===== src/rtl/eth_frame_receiver_pkg.sv =====
// Shared constants, state encoding and CRC-32 helper for the Ethernet receive path.
package eth_frame_receiver_pkg;

  localparam int BYTE_LEN      = 8;
  localparam int MAC_LEN       = 6;
  localparam int ETHERTYPE_LEN = 2;
  localparam int HEADER_LEN    = 2 * MAC_LEN + ETHERTYPE_LEN;
  localparam int FCS_LEN       = 4;
  localparam int MIN_FRAME_LEN = HEADER_LEN + FCS_LEN;

  localparam logic [31:0] CRC_POLY    = 32'hEDB88320;
  localparam logic [31:0] CRC_INIT    = 32'hFFFFFFFF;
  localparam logic [31:0] CRC_RESIDUE = 32'hDEBB20E3;

  localparam logic [1:0] PRE_DIBIT = 2'b01;
  localparam logic [1:0] SFD_DIBIT = 2'b11;

  localparam logic [4:0]  PRE_CNT_MAX  = 5'd31;
  localparam logic [10:0] BYTE_CNT_MAX = 11'd2047;

  typedef enum logic [1:0] {
    ST_IDLE,
    ST_PREAMBLE,
    ST_HEADER,
    ST_PAYLOAD
  } rx_state_t;

  // Reflected CRC-32 advanced by one dibit, bit 0 first.
  function automatic logic [31:0] crc32_dibit(input logic [31:0] c, input logic [1:0] d);
    logic [31:0] r;
    r = c;
    for (int i = 0; i < 2; i++) begin
      r = (r[0] ^ d[i]) ? ((r >> 1) ^ CRC_POLY) : (r >> 1);
    end
    return r;
  endfunction

endpackage


===== src/rtl/crc32.sv =====
// Dibit-serial reflected CRC-32 register; i_shift serialises the register out two bits at a time.
module crc32
  import eth_frame_receiver_pkg::*;
(
  input  logic        clk,
  input  logic        i_init,
  input  logic        i_en,
  input  logic        i_shift,
  input  logic [1:0]  i_dibit,
  output logic [31:0] o_crc
);

  logic [31:0] r_crc;

  always_ff @(posedge clk) begin
    if (i_init) begin
      r_crc <= CRC_INIT;
    end else if (i_shift) begin
      r_crc <= {2'b00, r_crc[31:2]};
    end else if (i_en) begin
      r_crc <= crc32_dibit(r_crc, i_dibit);
    end
  end

  assign o_crc = r_crc;

endmodule


===== src/rtl/eth_frame_receiver_dibits_to_bytes.sv =====
// Packs LSB-first dibits into bytes; the completed byte is presented combinationally with its fourth dibit.
module eth_frame_receiver_dibits_to_bytes
  import eth_frame_receiver_pkg::*;
(
  input  logic                clk,
  input  logic                rst,
  input  logic                i_clr,
  input  logic                i_en,
  input  logic [1:0]          i_dibit,
  output logic [BYTE_LEN-1:0] o_byte,
  output logic                o_byte_vld,
  output logic [1:0]          o_phase
);

  logic [5:0] r_sh;
  logic [1:0] r_phase;

  always_ff @(posedge clk) begin
    if (rst) begin
      r_phase <= 2'd0;
    end else if (i_clr) begin
      r_phase <= 2'd0;
    end else if (i_en) begin
      r_phase <= r_phase + 2'd1;
    end
  end

  // Oldest dibit ends up in the low bits once three have arrived.
  always_ff @(posedge clk) begin
    if (i_en) begin
      r_sh <= {i_dibit, r_sh[5:2]};
    end
  end

  assign o_byte     = {i_dibit, r_sh};
  assign o_byte_vld = i_en && (r_phase == 2'd3);
  assign o_phase    = r_phase;

endmodule


===== src/rtl/eth_frame_receiver.sv =====
// RMII dibit receiver: preamble/SFD detect, header strip, FCS-withholding payload stream, CRC check.
// Optional dst MAC filtering is built when ETH_RX_MAC_FILTER_EN is defined.
module eth_frame_receiver
  import eth_frame_receiver_pkg::*;
#(
  parameter int          MIN_PREAMBLE = 8,
  parameter logic [47:0] MY_MAC       = 48'h0
) (
  input  logic       clk,
  input  logic       rst,
  input  logic       inclk,
  input  logic [1:0] in,
  input  logic       in_valid,
  output logic       outclk,
  output logic [7:0] out,
  output logic       done,
  output logic       crc_ok,
  output logic       err
);

  rx_state_t r_state, w_state_nxt;

  logic [4:0]          r_pre_cnt;
  logic [10:0]         r_byte_cnt;
  logic [BYTE_LEN-1:0] r_fifo [FCS_LEN];
  logic [2:0]          r_fifo_cnt;
  logic                r_outclk, r_done, r_crc_ok, r_err;
  logic [7:0]          r_out;

  logic                w_dibit_en, w_in_frame, w_frame_end, w_body_en, w_sfd;
  logic [BYTE_LEN-1:0] w_byte;
  logic                w_byte_vld;
  logic [1:0]          w_phase;
  logic [31:0]         w_crc;
  logic                w_accept, w_push, w_err;

  assign w_dibit_en  = inclk && in_valid;
  assign w_in_frame  = (r_state == ST_HEADER) || (r_state == ST_PAYLOAD);
  assign w_frame_end = w_in_frame && !in_valid;
  assign w_body_en   = w_in_frame && w_dibit_en;
  assign w_sfd       = (r_state == ST_PREAMBLE) && w_dibit_en && (in == SFD_DIBIT) &&
                       (int'(r_pre_cnt) >= MIN_PREAMBLE);

  eth_frame_receiver_dibits_to_bytes u_pack (
    .clk        (clk),
    .rst        (rst),
    .i_clr      (w_sfd),
    .i_en       (w_body_en),
    .i_dibit    (in),
    .o_byte     (w_byte),
    .o_byte_vld (w_byte_vld),
    .o_phase    (w_phase)
  );

  crc32 u_crc (
    .clk     (clk),
    .i_init  (w_sfd),
    .i_en    (w_body_en),
    .i_shift (1'b0),
    .i_dibit (in),
    .o_crc   (w_crc)
  );

  always_ff @(posedge clk) begin
    if (rst) begin
      r_state <= ST_IDLE;
    end else begin
      r_state <= w_state_nxt;
    end
  end

  always_comb begin
    w_state_nxt = r_state;
    case (r_state)
      ST_IDLE: begin
        if (w_dibit_en && (in == PRE_DIBIT)) w_state_nxt = ST_PREAMBLE;
      end
      ST_PREAMBLE: begin
        if (!in_valid) begin
          w_state_nxt = ST_IDLE;
        end else if (inclk) begin
          if (w_sfd)                 w_state_nxt = ST_HEADER;
          else if (in != PRE_DIBIT)  w_state_nxt = ST_IDLE;
        end
      end
      ST_HEADER: begin
        if (!in_valid) begin
          w_state_nxt = ST_IDLE;
        end else if (w_byte_vld && (r_byte_cnt == 11'(HEADER_LEN - 1))) begin
          w_state_nxt = ST_PAYLOAD;
        end
      end
      ST_PAYLOAD: begin
        if (!in_valid) w_state_nxt = ST_IDLE;
      end
      default: w_state_nxt = ST_IDLE;
    endcase
  end

  // Preamble run length; the dibit that leaves IDLE counts as the first.
  always_ff @(posedge clk) begin
    if (rst) begin
      r_pre_cnt <= 5'd0;
    end else if (w_dibit_en && (in == PRE_DIBIT)) begin
      if (r_state != ST_PREAMBLE)        r_pre_cnt <= 5'd1;
      else if (r_pre_cnt != PRE_CNT_MAX) r_pre_cnt <= r_pre_cnt + 5'd1;
    end
  end

  always_ff @(posedge clk) begin
    if (rst) begin
      r_byte_cnt <= 11'd0;
    end else if (w_sfd) begin
      r_byte_cnt <= 11'd0;
    end else if (w_body_en && w_byte_vld && (r_byte_cnt != BYTE_CNT_MAX)) begin
      r_byte_cnt <= r_byte_cnt + 11'd1;
    end
  end

`ifdef ETH_RX_MAC_FILTER_EN
  logic        r_mac_my, r_mac_bc;
  logic [47:0] w_mac_sh;

  assign w_mac_sh = MY_MAC << {r_byte_cnt[2:0], 3'b000};

  // Match flags are cleared by the first dst byte that disagrees.
  always_ff @(posedge clk) begin
    if (rst) begin
      r_mac_my <= 1'b0;
      r_mac_bc <= 1'b0;
    end else if (w_sfd) begin
      r_mac_my <= 1'b1;
      r_mac_bc <= 1'b1;
    end else if (w_body_en && w_byte_vld && (r_state == ST_HEADER) &&
                 (r_byte_cnt < 11'(MAC_LEN))) begin
      if (w_byte != w_mac_sh[47:40]) r_mac_my <= 1'b0;
      if (w_byte != 8'hFF)           r_mac_bc <= 1'b0;
    end
  end

  assign w_accept = r_mac_my || r_mac_bc;
`else
  logic w_unused_mac;
  assign w_unused_mac = ^MY_MAC;
  assign w_accept     = 1'b1;
`endif

  assign w_push = w_body_en && w_byte_vld && (r_state == ST_PAYLOAD) && w_accept;
  assign w_err  = (r_byte_cnt < 11'(MIN_FRAME_LEN)) || (w_phase != 2'd0) || !w_accept;

  always_ff @(posedge clk) begin
    if (rst) begin
      r_fifo_cnt <= 3'd0;
      r_outclk   <= 1'b0;
      r_out      <= 8'd0;
      r_done     <= 1'b0;
      r_crc_ok   <= 1'b0;
      r_err      <= 1'b0;
    end else begin
      r_outclk <= 1'b0;
      r_done   <= 1'b0;
      if (w_frame_end) begin
        r_fifo_cnt <= 3'd0;
        r_done     <= 1'b1;
        r_err      <= w_err;
        r_crc_ok   <= !w_err && (w_crc == CRC_RESIDUE);
      end else if (w_sfd) begin
        r_fifo_cnt <= 3'd0;
      end else if (w_push) begin
        if (r_fifo_cnt == 3'(FCS_LEN)) begin
          r_outclk <= 1'b1;
          r_out    <= r_fifo[0];
        end else begin
          r_fifo_cnt <= r_fifo_cnt + 3'd1;
        end
      end
    end
  end

  // Delay line holding back the trailing FCS bytes.
  always_ff @(posedge clk) begin
    if (w_push) begin
      if (r_fifo_cnt == 3'(FCS_LEN)) begin
        r_fifo[0] <= r_fifo[1];
        r_fifo[1] <= r_fifo[2];
        r_fifo[2] <= r_fifo[3];
        r_fifo[3] <= w_byte;
      end else begin
        r_fifo[r_fifo_cnt[1:0]] <= w_byte;
      end
    end
  end

  assign outclk = r_outclk;
  assign out    = r_out;
  assign done   = r_done;
  assign crc_ok = r_crc_ok;
  assign err    = r_err;

endmodule


===== config.mk =====
export PLATFORM = asap7
export DESIGN_NAME = eth_frame_receiver
export DESIGN_NICKNAME = d
export VERILOG_FILES = /design/src/rtl/eth_frame_receiver_pkg.sv /design/src/rtl/crc32.sv /design/src/rtl/eth_frame_receiver_dibits_to_bytes.sv /design/src/rtl/eth_frame_receiver.sv
export SDC_FILE = /design/constraint.sdc
export NUM_CORES = 1
export LEC_CHECK = 0
export BUFFER_PORTS_ARGS = -buffer_cell BUFx2_ASAP7_75t_R
export CORE_MARGIN = 1
export CORE_UTILIZATION = 56
export CORNER = TC
export DETAILED_ROUTE_END_ITERATION = 8
export PLACE_DENSITY = 0.85
export SLEW_MARGIN = 20
export SYNTH_ARGS = -nofsm -noshare
export SYNTH_HDL_FRONTEND = slang
export SYNTH_SLANG_ARGS = --single-unit
export TNS_END_PERCENT = 1

===== constraint.sdc =====
# times in ps, capacitances in fF
create_clock -name clk -period 297 [get_ports clk]
set_clock_uncertainty 20 [all_clocks]
set_input_delay 29.7 -clock clk [delete_from_list [all_inputs] [get_ports clk]]
set_output_delay 29.7 -clock clk [all_outputs]
set_load 2 [all_outputs]

# Word level (Yosys, flattened, before mapping)
# Memories as Yosys holds them, arrays and structs flattened. A register that Yosys moved wholly into a read port is not among the register bits.
# Cells that the tools add are included.
word_totals:
  mem_count: 1
  ff_bits: 65
  out_inout_bits: 12
  elab_cells: 93
  mem_bits_rw: 32
mem_list:
  columns: ["name", "depth", "word_bits", "rd", "rd_clocked_by_memory_dff", "wr", "line", "text"]
  rows:
  - ["r_fifo", 4, 8, 4, 1, 4, "eth_frame_receiver.sv:25", "logic [BYTE_LEN-1:0] r_fifo [FCS_LEN];"]
op_classes:
  n_lt_le_gt_ge: 2
  add_sub_neg: 4
  reduce_logical: 27
  n_bitwise: 7
  n_eq_ne: 18
  mux: 23
op_table:
  columns: ["cell", "n"]
  rows:
  - ["$mux W32", 2]
  - ["$eq A32 B32 Y1 const B", 1]
  - ["$not A13 Y14", 2]
  - ["$mux W2", 9]
  - ["$logic_and A1 B1 Y1", 13]
  - ["$add A11 B1 Y11 const B", 1]
  - ["$eq A11 B4 Y1 const B", 1]
  - ["$lt A11 B5 Y1 const B", 1]
  - ["$ne A11 B11 Y1 const B", 1]
  - ["$mux W5", 2]
  - ["$eq A2 B2 Y1 const B", 4]
  - ["$mux W1", 8]
  - ["$mux W8", 1]
  - ["$pmux W2 S4", 1]
  - ["$reduce_or A8 Y1", 1]
  - ["$add A5 B1 Y5 const B", 1]
  - ["$ge A5 B4 Y1 const B", 1]
  - ["$ne A5 B5 Y1 const B", 1]
  - ["$reduce_and A5 Y1", 1]
  - ["$eq A2 B1 Y1 const B", 2]
  - ["$ne A2 B1 Y1 const B", 2]
  - ["$ne A2 B2 Y1 const B", 2]
  - ["$ne A4 B2 Y1 const B", 1]
  - ["$reduce_and A2 Y1", 2]
  - ["14 further kinds", 20]

# Depth between registers and ports, before layout
# Gate-level depths: netlist of run 1.
depth:
  word_depth: 10
  depth_mapped: 8
  ltp_nobuf: 5

# Hierarchy
# From an unflattened synthesis of run 1, not the netlist that was laid out.
hier_totals:
  hier_cells: 567
  hier_area_um2: 74.387
by_module_without_submodules:
  columns: ["mod", "area_each_um2", "seq_area_each_um2", "cells_per_inst", "n_inst"]
  rows:
  - ["eth_frame_receiver", 45.577, 18.954, 335, 1]
  - ["crc32", 23.605, 9.331, 192, 1]
  - ["eth_frame_receiver_dibits_to_bytes", 5.205, 2.333, 40, 1]

# Worst setup path after synthesis of run 1
# Ideal clock, no wire load.
synth_path:
  path_type: "reg-to-reg"
  startpoint: "register u_pack.r_phase[0], in the netlist u_pack.o_phase[0]"
  endpoint: "memory r_fifo[2][4]"
  setup_time_ps: 18.8
  path_stages_with_launch: 8
  synth_period_minus_slack_ps: 296.1
  path_slack_ps: 0.9
  arrival_ps: 257.3
  path_cell_list: "DFFHQNx1 -> OR4x1 -> OR4x1 -> BUFx6f -> BUFx12f -> NAND2x1 -> OA211x2 -> AO21x2"
synth_lines:
  columns: ["element", "line", "text"]
  rows:
  - ["from (decl)", "eth_frame_receiver_dibits_to_bytes.sv:16", "logic [1:0] r_phase;"]
  - ["from (signal assigned)", "eth_frame_receiver_dibits_to_bytes.sv:24", "r_phase <= r_phase + 2'd1;"]
  - ["to (decl)", "eth_frame_receiver.sv:25", null]

# Worst setup path in the final report of run 1
layout_path:
  startpoint: "register r_state[1]"
  endpoint: "register u_crc.r_crc[27], in the netlist u_crc.o_crc[27]"
layout_between:
  elab_chain_cells: 4
  elab_cells_between_ends: 8
layout_rtl:
  columns: ["element", "line", "text"]
  rows:
  - ["from (decl)", "eth_frame_receiver.sv:21", "rx_state_t r_state, w_state_nxt;"]
  - ["from (signal assigned)", "eth_frame_receiver.sv:68", "r_state <= w_state_nxt;"]
  - ["$eq A2 B1 Y1", "eth_frame_receiver.sv:41", "assign w_sfd = (r_state == ST_PREAMBLE) && w_dibit_en && (in == SFD_DIBIT) &&"]
  - ["$logic_and A1 B1 Y1 (3 in series)", "eth_frame_receiver.sv:41", null]
  - ["to (signal assigned)", "crc32.sv:19", "r_crc <= {2'b00, r_crc[31:2]};"]
  - ["to (signal assigned)", "crc32.sv:21", "r_crc <= crc32_dibit(r_crc, i_dibit);"]
  - ["to (decl)", "crc32.sv:13", "logic [31:0] r_crc;"]
# Several ways; a longest one is shown, not always the timed one.
# A chain may end at the register's enable or synchronous reset.

==> results of run 1 <==
[routing by layer]
layer	track usage, %	part of all wire [%]
M7	0	0
M6	0	0
M5	2.24	1.8
M4	2.59	8.4
M3	15.7	49
M2	18.2	41
[power groups by stage]
stage | Sequential, mW | Clock (mW) | Combinational [mW]
6_report | 0.427 | 0.230 | 0.0431
5_1_grt | 0.427 | 0.243 | 0.0450
4_1_cts | 0.427 | 0.232 | 0.0431
3_5_place_dp | 0.445 | 0 | 0.0411
3_3_place_gp | 0.444 | 0 | 0.0406
2_1_floorplan | 0.444 | 0 | 0.0364
[stage by stage]
| step | hold WS (ps) | worst slack (ps) | power [mW] | cells | area (um2) |
|---|---|---|---|---|---|
| after detailed placement | 35.5 | 5.50 | 0.486 | 661 | 76.9 |
| after global routing | 4.95 | 0.833 | 0.716 | 685 | 79.3 |
| final | 8.32 | 0.583 | 0.700 | 685 | 79.3 |
| after floorplan | 17.9 | 0.886 | 0.480 | 556 | 72.7 |
| after CTS | 6.53 | 5.26 | 0.703 | 685 | 79.2 |
| after global placement | 34.5 | 11.3 | 0.485 | 661 | 76.9 |
[layout make-up]
class                   count  area, um2
flip-flops and latches    105       30.6
inverters                  75       3.31
well taps                  82       2.39
clock buffers              15       1.66
multi-input cells         347       35.9
clock inverters             1     0.0729
fillers                   605       46.3
repair buffers             60       5.29
[registers in the layout (all words and copies together), names as in the netlist, 2 cells and up]
| register | cells |
|---|---|
| r_fifo | 32 |
| u_crc.o_crc | 32 |
| r_byte_cnt | 11 |
| out | 8 |
| u_pack.r_sh | 6 |
| r_pre_cnt | 5 |
| r_fifo_cnt | 3 |
| r_state | 2 |
| u_pack.o_phase | 2 |
[how the worst max path moves through the flow]
| stage | end | slack, ps | cells past startpoint |
|---|---|---|---|
| finish | u_crc.o_crc[27] | 0.6 | 7 |
| floorplan | r_fifo[2][4] | 0.9 | 7 |
| global placement | r_fifo[2][4] | 11 | 5 |
| CTS | r_fifo[2][5] | 5 | 5 |
| global route | r_fifo[1][2] | 0.8 | 6 |
| detailed placement | r_fifo[2][5] | 6 | 5 |
[logic make-up after synthesis]
| logic type | count (synthesis) | synth area share (%) |
|---|---|---|
| compound gates | 133 | 19.6 |
| flops | 105 | 42.1 |
| simple gates | 185 | 23.3 |
| xor+xnor | 29 | 6.47 |
| buf+inv | 104 | 8.54 |
[worst max-delay path, stage by stage (launching register included)]
cell and delay (ps):
DFFHQNx1 57, BUFx3 33, INVx1 20, AND3x2 38, BUFx12 36, NAND2x1 15
OA211x2 36, INVx1 10
[Yosys cell counts (all sizes together)]
master and n:
AND2 16, AND3 16, AND4 11, AND5 2, AO21 49, AO221 1, AOI21 3, AOI211 1
AOI221 1, BUF 29, DFFHQN 105, INV 75, NAND2 87, NAND3 2, NOR2 15, OA21 29
OA211 32, OA31 1, OAI21 9, OAI22 7, OR2 4, OR3 17, OR4 10, OR5 5
XNOR2 27, XOR2 2
[timing repair]
action | 4_1_cts | 5_1_grt
hold buffers | 8 | 0
gates resized for setup | 0 | 4
endpoints found under the setup margin | 0 | 15
endpoints found under the hold margin | 17 | 0
==> flow_summary.ini, run 1 <==
[routing]
wl_m3_um = 546
wl_m2_um = 455
first_iter_violations = 139
antenna_left = 0
vias_per_cell = 6.72
vias = 4600
routedWlPerCell_um = 1.63
drc = 0
drtPass1Iterations = 4
wl_m4_um = 94
drt_wl_total_um = 1120

[clocking]
cts.sinks = 105
cts_setup_buffers = 0
clk_latency_ps = 67
root_buffer = BUFx4
cts_buffer_depth = 2
numCtsBuffers = 9
cts_tree = done
clk_pin_slew_ps = 28
htree_num_levels = 3

[sta]
drv_slew = 0
hold_viol = 0
rsz0062_at_grt = no
fin_crit_sh_pct = 99.8
fin_setup_tns_ps = 0
worst_pin_slew_ps = 125
slew_headroom_pct = 61.1
fmax_ghz = 3.37
layout_min_cycle_time_ps = 296
setup_viol = 0

[critical_path]
end_kind = flip-flop
rrSetupSlack_ps = 0.6
r2r-end = u_crc.o_crc[27]
critPathLaunchType = flip-flop
cp_max_fo = 49
crit_arrival_ps = 332
timing.rr.start = r_state[1]
critPathRequiredTime_ps = 332
reg2reg_depth = 7
cp-startpoint = r_state[1]
crit_type = reg -> reg

[cells_and_area]
final_core_util_pct = 63.1
drive_gt1_share_pct = 32.3
mostFrequentLayoutCell = DFFHQNx1
layout_common_cells = DFFHQNx1, NAND2x1, INVx1
syn_to_final_growth_pct = 8.98
antenna_cells = 0
fin_nets = 604

[power_and_ir_drop]
netSwitchingFraction_pct = 22.1
power.switching_mw = 0.154
vdd_drop_max_mv = 3.45
leakage_nw = 78.1
combPwrFrac_pct = 6.2
pwr-share-seq_pct = 61.0
cellPowerDensity_mw_per_mm2 = 8830
intPower_mw = 0.546
clock_power_share_pct = 32.9

[synthesis]
synthCells = 556
yosysWarnings = 1
ys_types = 34
avgSynthCellArea_um2 = 0.131
yosysTopAreaCellShare_pct = 42.1
yosys_register_bits = 105
synth_nets = 562
yosys-top-cells-area = DFFHQNx1, NAND2x1, OA211x2, XNOR2x2, AO21x1
synth_largest_area_cell = DFFHQNx1
synthesis.area_um2 = 72.7
yosysSeqAreaShare_pct = 42.1

[worst_hold_path]
holdPathStages = 4
min_path_type = in -> reg
holdCritStartpoint = in[0]
hold_path_end = u_pack.r_sh[4]

[place]
hpwlAfterDp_um = 795
port_buffers = 17
finalWeightedCongestion = 0.517

[floorplanning]
coreArea_um2 = 126
die_area_um2 = 179
ios = 18
rows = 41
die_w_um = 13.4
fp.dieH_um = 13.4
start_util_pct = 57.9

[global_route]
grt_pass1_vias = 4296
track_usage_pct = 7.92
grt_overflow = 0
grt_pass1_wl_um = 1880
grt_max_degree = 50

[flow_run]
max-cap-violations = 0

[outcome]
status = finished clean
(Power assumes the default switching activity.)
==> inputs of run 2 (changes only) <==
- CORE_UTILIZATION: 56 -> 60
- PLACE_DENSITY: 0.85 -> 0.87
- clock period: 297 -> 380 ps (I/O delays scaled with it)
==> run 2 against run 1 <==
- first-iteration DRC count decreased by 30%
- clock power down 19%
- cell count fell by 4.8%
- die area decreased by 5.7%
- setup slack improved by 52 ps
- via count is 1.5% lower
- wire length decreased by 1.8%
- sequential power shrank 22%
==> flow_summary.ini, run 2 (synthesized netlist as in run 1, its figures left out) <==
[critical_path]
cp_cell_sequence = OR4x1 -> OR2x2 -> OR3x1 -> AND2x6 -> AOI221x1
critPathTopFamily = simple AND/OR/NAND/NOR gates
r2r-end = r_fifo[1][7]
timing.rr.start = u_pack.o_phase[0]
cp_slowest_cell = DFFHQNx1
critPathRequiredTime_ps = 412
slowest_delay_ps = 76
crit_arrival_ps = 359
end_kind = flip-flop
cp_max_fo = 9
crit_type = reg -> reg
critPathLaunchType = flip-flop
rrSetupSlack_ps = 53
reg2reg_depth = 5
path_buf_inv = 0

[clocking]
cts_tree = done
numCtsBuffers = 9
clk_pin_slew_ps = 30
cts_resized = 0
cts_buffer_depth = 2
root_buffer = BUFx4
htree_num_levels = 3
clk_latency_ps = 68
cts.sinks = 105

[floorplanning]
rows = 40
die_w_um = 13.0
start_util_pct = 61.4
ios = 18
coreArea_um2 = 118
fp.dieH_um = 13.0
die_area_um2 = 169

[worst_hold_path]
holdPathStages = 3
hold_path_end = r_fifo[3][7]
min_path_type = in -> reg
holdCritStartpoint = in[1]

[routing]
antenna_left = 0
first_iter_violations = 97
vias = 4532
routedWlPerCell_um = 1.68
drt_wl_total_um = 1100
vias_per_cell = 6.95
drc = 0
drtPass1Iterations = 3

[place]
finalWeightedCongestion = 0.517
port_buffers = 17
dpl_worst_slack_ps = 56.1
place_area_um2 = 74.2
hpwlAfterDp_um = 778

[sta]
layout_min_cycle_time_ps = 327
rsz0062_at_grt = no
hold_viol = 0
worst_pin_slew_ps = 167
setup_slack_ps = 52.7
drv_slew = 0
fin_setup_tns_ps = 0
slew_headroom_pct = 47.8
fmax_ghz = 3.05
fin_crit_sh_pct = 86.1
setup_viol = 0

[global_route]
track_usage_pct = 8.29
grt_pass1_vias = 4238
grt_pass1_wl_um = 1830
grt_overflow = 0
grt_max_degree = 31

[power_and_ir_drop]
cellPowerDensity_mw_per_mm2 = 7230
vdd_drop_max_mv = 6.59
leakage_nw = 71.6
power.total_mw = 0.552

[outcome]
status = finished clean

[cells_and_area]
final_core_util_pct = 64.5
syn_to_final_growth_pct = 4.99
final_cell_area_um2 = 76.4
drive_gt1_share_pct = 28.3
mostFrequentLayoutCell = DFFHQNx1
antenna_cells = 0
fin_nets = 575
layout_common_cells = DFFHQNx1, NAND2x1, INVx1

[flow_run]
max-cap-violations = 0
## run 2: cell count changes in the layout (fill, tap and decap cells not counted), sizes merged
cell  before  now
BUF       75   44
## run 2: layer usage
layer	part of all wire (%)	wire length, um	vias to the layer above	global-route usage (%)
M3	50	551	208	17.0
M2	40	436	2441	18.7
M6	0	0	0	0
M7	0	0	-	0
M5	1.8	20	0	2.15
M4	7.9	87	21	2.54
M1	-	-	1862	-
## run 2: report_power, final
part	switching (mW)	leakage, nW	internal, mW
registers	0.00458	23.0	0.329
logic	0.0146	46.4	0.0176
clock network	0.102	2.28	0.0845
## run 2: how the worst max path moves through the flow
| stage | cells past startpoint | startpoint | slack, ps | endpoint |
|---|---|---|---|---|
| 2_1_floorplan | 7 | u_pack.o_phase[0] | 84 | r_fifo[2][4] |
| 3_3_place_gp | 5 | u_pack.o_phase[0] | 61 | r_fifo[1][7] |
| 3_5_place_dp | 5 | u_pack.o_phase[0] | 56 | r_fifo[1][7] |
| 4_1_cts | 5 | u_pack.o_phase[0] | 54 | r_fifo[1][7] |
| 5_1_grt | 5 | u_pack.o_phase[0] | 43 | r_fifo[1][7] |
| 6_report | 5 | u_pack.o_phase[0] | 53 | r_fifo[1][7] |
## run 2: layout make-up
class | instances | area, um2
Clock buffer | 13 | 1.71
Clock inverter | 1 | 0.0729
Fill cell | 593 | 42.0
Inverter | 75 | 3.30
Multi-Input combinational cell | 347 | 35.9
Sequential cell | 105 | 30.6
Tap cell | 80 | 2.33
Timing Repair Buffer | 31 | 2.43
## run 2: timing repair
| item | CTS | global route |
|---|---|---|
| hold endpoints to repair | 10 | 0 |
| endpoints found under the setup margin | 0 | 0 |
| setup buffers | 0 | 0 |
| hold buffers | 6 | 0 |
## run 2: stage by stage
stage	hold WS (ps)	instances
floorplan	26.2	556
CTS	3.65	652
global route	2.28	652
detailed placement	41.0	632
global placement	37.8	632
finish	7.13	652
## run 2: tightest hold or removal path: stages
cell and delay, ps:
BUFx2 15, BUFx2 29, AO21x1 28
==> inputs of run 3 (changes only) <==
- HOLD_SLACK_MARGIN: not set -> 10.0
- REMOVE_ABC_BUFFERS: not set -> 1
==> run 3 against run 2 <==
- via count shrank 0.11%
- flip-flop and latch count did not move
- maximum frequency decreased by 0.14%
- sequential share of layout area hardly changed
- clock power decreased by 3%
- power is 1.1% lower
- global-route usage down 0.11 points
- critical path depth is the same
- utilization increased by 0.074 points
- die area unchanged
- wire length fell by 0.64%
- non-clock buffer count grew 2
- largest power group unchanged
==> flow_summary.ini, run 3 (synthesized netlist as in run 1, its figures left out) <==
[global_route]
track_usage_pct = 8.18
grt_pass1_wl_um = 1820
grt_max_degree = 57
grt_overflow = 0
grt_pass1_vias = 4161

[floorplanning]
coreArea_um2 = 118
ios = 18
die_w_um = 13.0
rows = 40
die_area_um2 = 169
fp.dieH_um = 13.0
start_util_pct = 61.4

[sta]
worst_pin_slew_ps = 168
hold_viol = 0
rsz0062_at_grt = no
layout_min_cycle_time_ps = 328
setup_viol = 0
fmax_ghz = 3.05
drv_slew = 0
fin_crit_sh_pct = 86.3
slew_headroom_pct = 47.5
fin_setup_tns_ps = 0

[power_and_ir_drop]
leakage_nw = 71.5
cellPowerDensity_mw_per_mm2 = 7150
vdd_drop_max_mv = 5.93
power.total_mw = 0.546

[clocking]
clk_latency_ps = 67
numCtsBuffers = 9
cts_buffer_depth = 2
htree_num_levels = 3
root_buffer = BUFx4
cts_resized = 0
cts_tree = done
clk_pin_slew_ps = 28
cts.sinks = 105

[place]
port_buffers = 17
place_area_um2 = 74.1
finalWeightedCongestion = 0.545
hpwlAfterDp_um = 764

[cells_and_area]
final_cell_area_um2 = 76.5
fillCellCount = 571
multi_input_area_um2 = 35.9
mostFrequentLayoutCell = DFFHQNx1
layout_common_cells = DFFHQNx1, NAND2x1, INVx1
antenna_cells = 0
drive_gt1_share_pct = 28.8
fin_nets = 577
seq_area_um2 = 30.6
syn_to_final_growth_pct = 5.11

[routing]
drt_wl_total_um = 1090
drtPass1Iterations = 3
antenna_left = 0
routedWlPerCell_um = 1.66
vias_per_cell = 6.90
vias = 4527
drc = 0
first_iter_violations = 108

[outcome]
status = finished clean

[critical_path]
end_kind = flip-flop
crit_arrival_ps = 361
critPathLaunchType = flip-flop
critPathRequiredTime_ps = 413
crit_type = reg -> reg
cp_max_fo = 9

[flow_run]
max-cap-violations = 0

[worst_hold_path]
min_path_type = in -> reg
-- run 3: critical path, stage by stage, from the launching register on --
cell      delay (ps)
DFFHQNx1          76
OR4x1             56
OR2x2             36
OR3x1             63
AND2x6            45
AOI221x1          15
-- run 3: metal layers --
| metal | track usage, % | wire length [um] | vias up |
|---|---|---|---|
| M2 | 19.4 | 446 | 2431 |
| M5 | 2.13 | 16 | 0 |
| M4 | 2.49 | 94 | 17 |
| M6 | 0 | 0 | 0 |
| M7 | 0 | 0 | - |
| M3 | 16.1 | 532 | 213 |
| M1 | - | - | 1866 |
-- run 3: per-stage QoR --
stage / setup WS, ps / hold WS [ps] / cells / util, %
6_report: 52.2 / 16.5 / 656 / 64.6
5_1_grt: 43.4 / 14.4 / 656 / 64.6
4_1_cts: 54.4 / 15.3 / 656 / 64.6
3_5_place_dp: 56.0 / 38.1 / 631 / 62.6
3_3_place_gp: 61.3 / 37.8 / 631 / 62.6
2_1_floorplan: -101 / 12.7 / 527 / -
-- run 3: report_power, final --
part / switching (mW) / internal (mW)
clock: 0.101 / 0.0784
sequential: 0.00462 / 0.329
combinational: 0.0147 / 0.0179
-- run 3: area by class of cell --
type / instances / area share, %
clock inverter: 1 / 0.0953
tap: 80 / 3.05
inverter: 75 / 4.31
timing repair buffer: 33 / 3.36
multi-input combinational: 347 / 47.0
clock buffer: 15 / 2.17
sequential: 105 / 40.0
-- run 3: final timing paths --
path                            cells past startpoint               from  slack (ps)              to
worst max-delay path                                5  u_pack.o_phase[0]          52    r_fifo[1][7]
worst min-delay path                                4              in[0]          17  u_pack.r_sh[4]
worst max register to register                      5  u_pack.o_phase[0]          52    r_fifo[1][7]
worst min register to register                      1       r_fifo[1][7]          37    r_fifo[1][7]
-- run 3: timing repair --
| item | in CTS | in global routing |
|---|---|---|
| hold buffers | 9 | 0 |
| hold endpoints to repair | 17 | 0 |
| setup buffers | 0 | 0 |
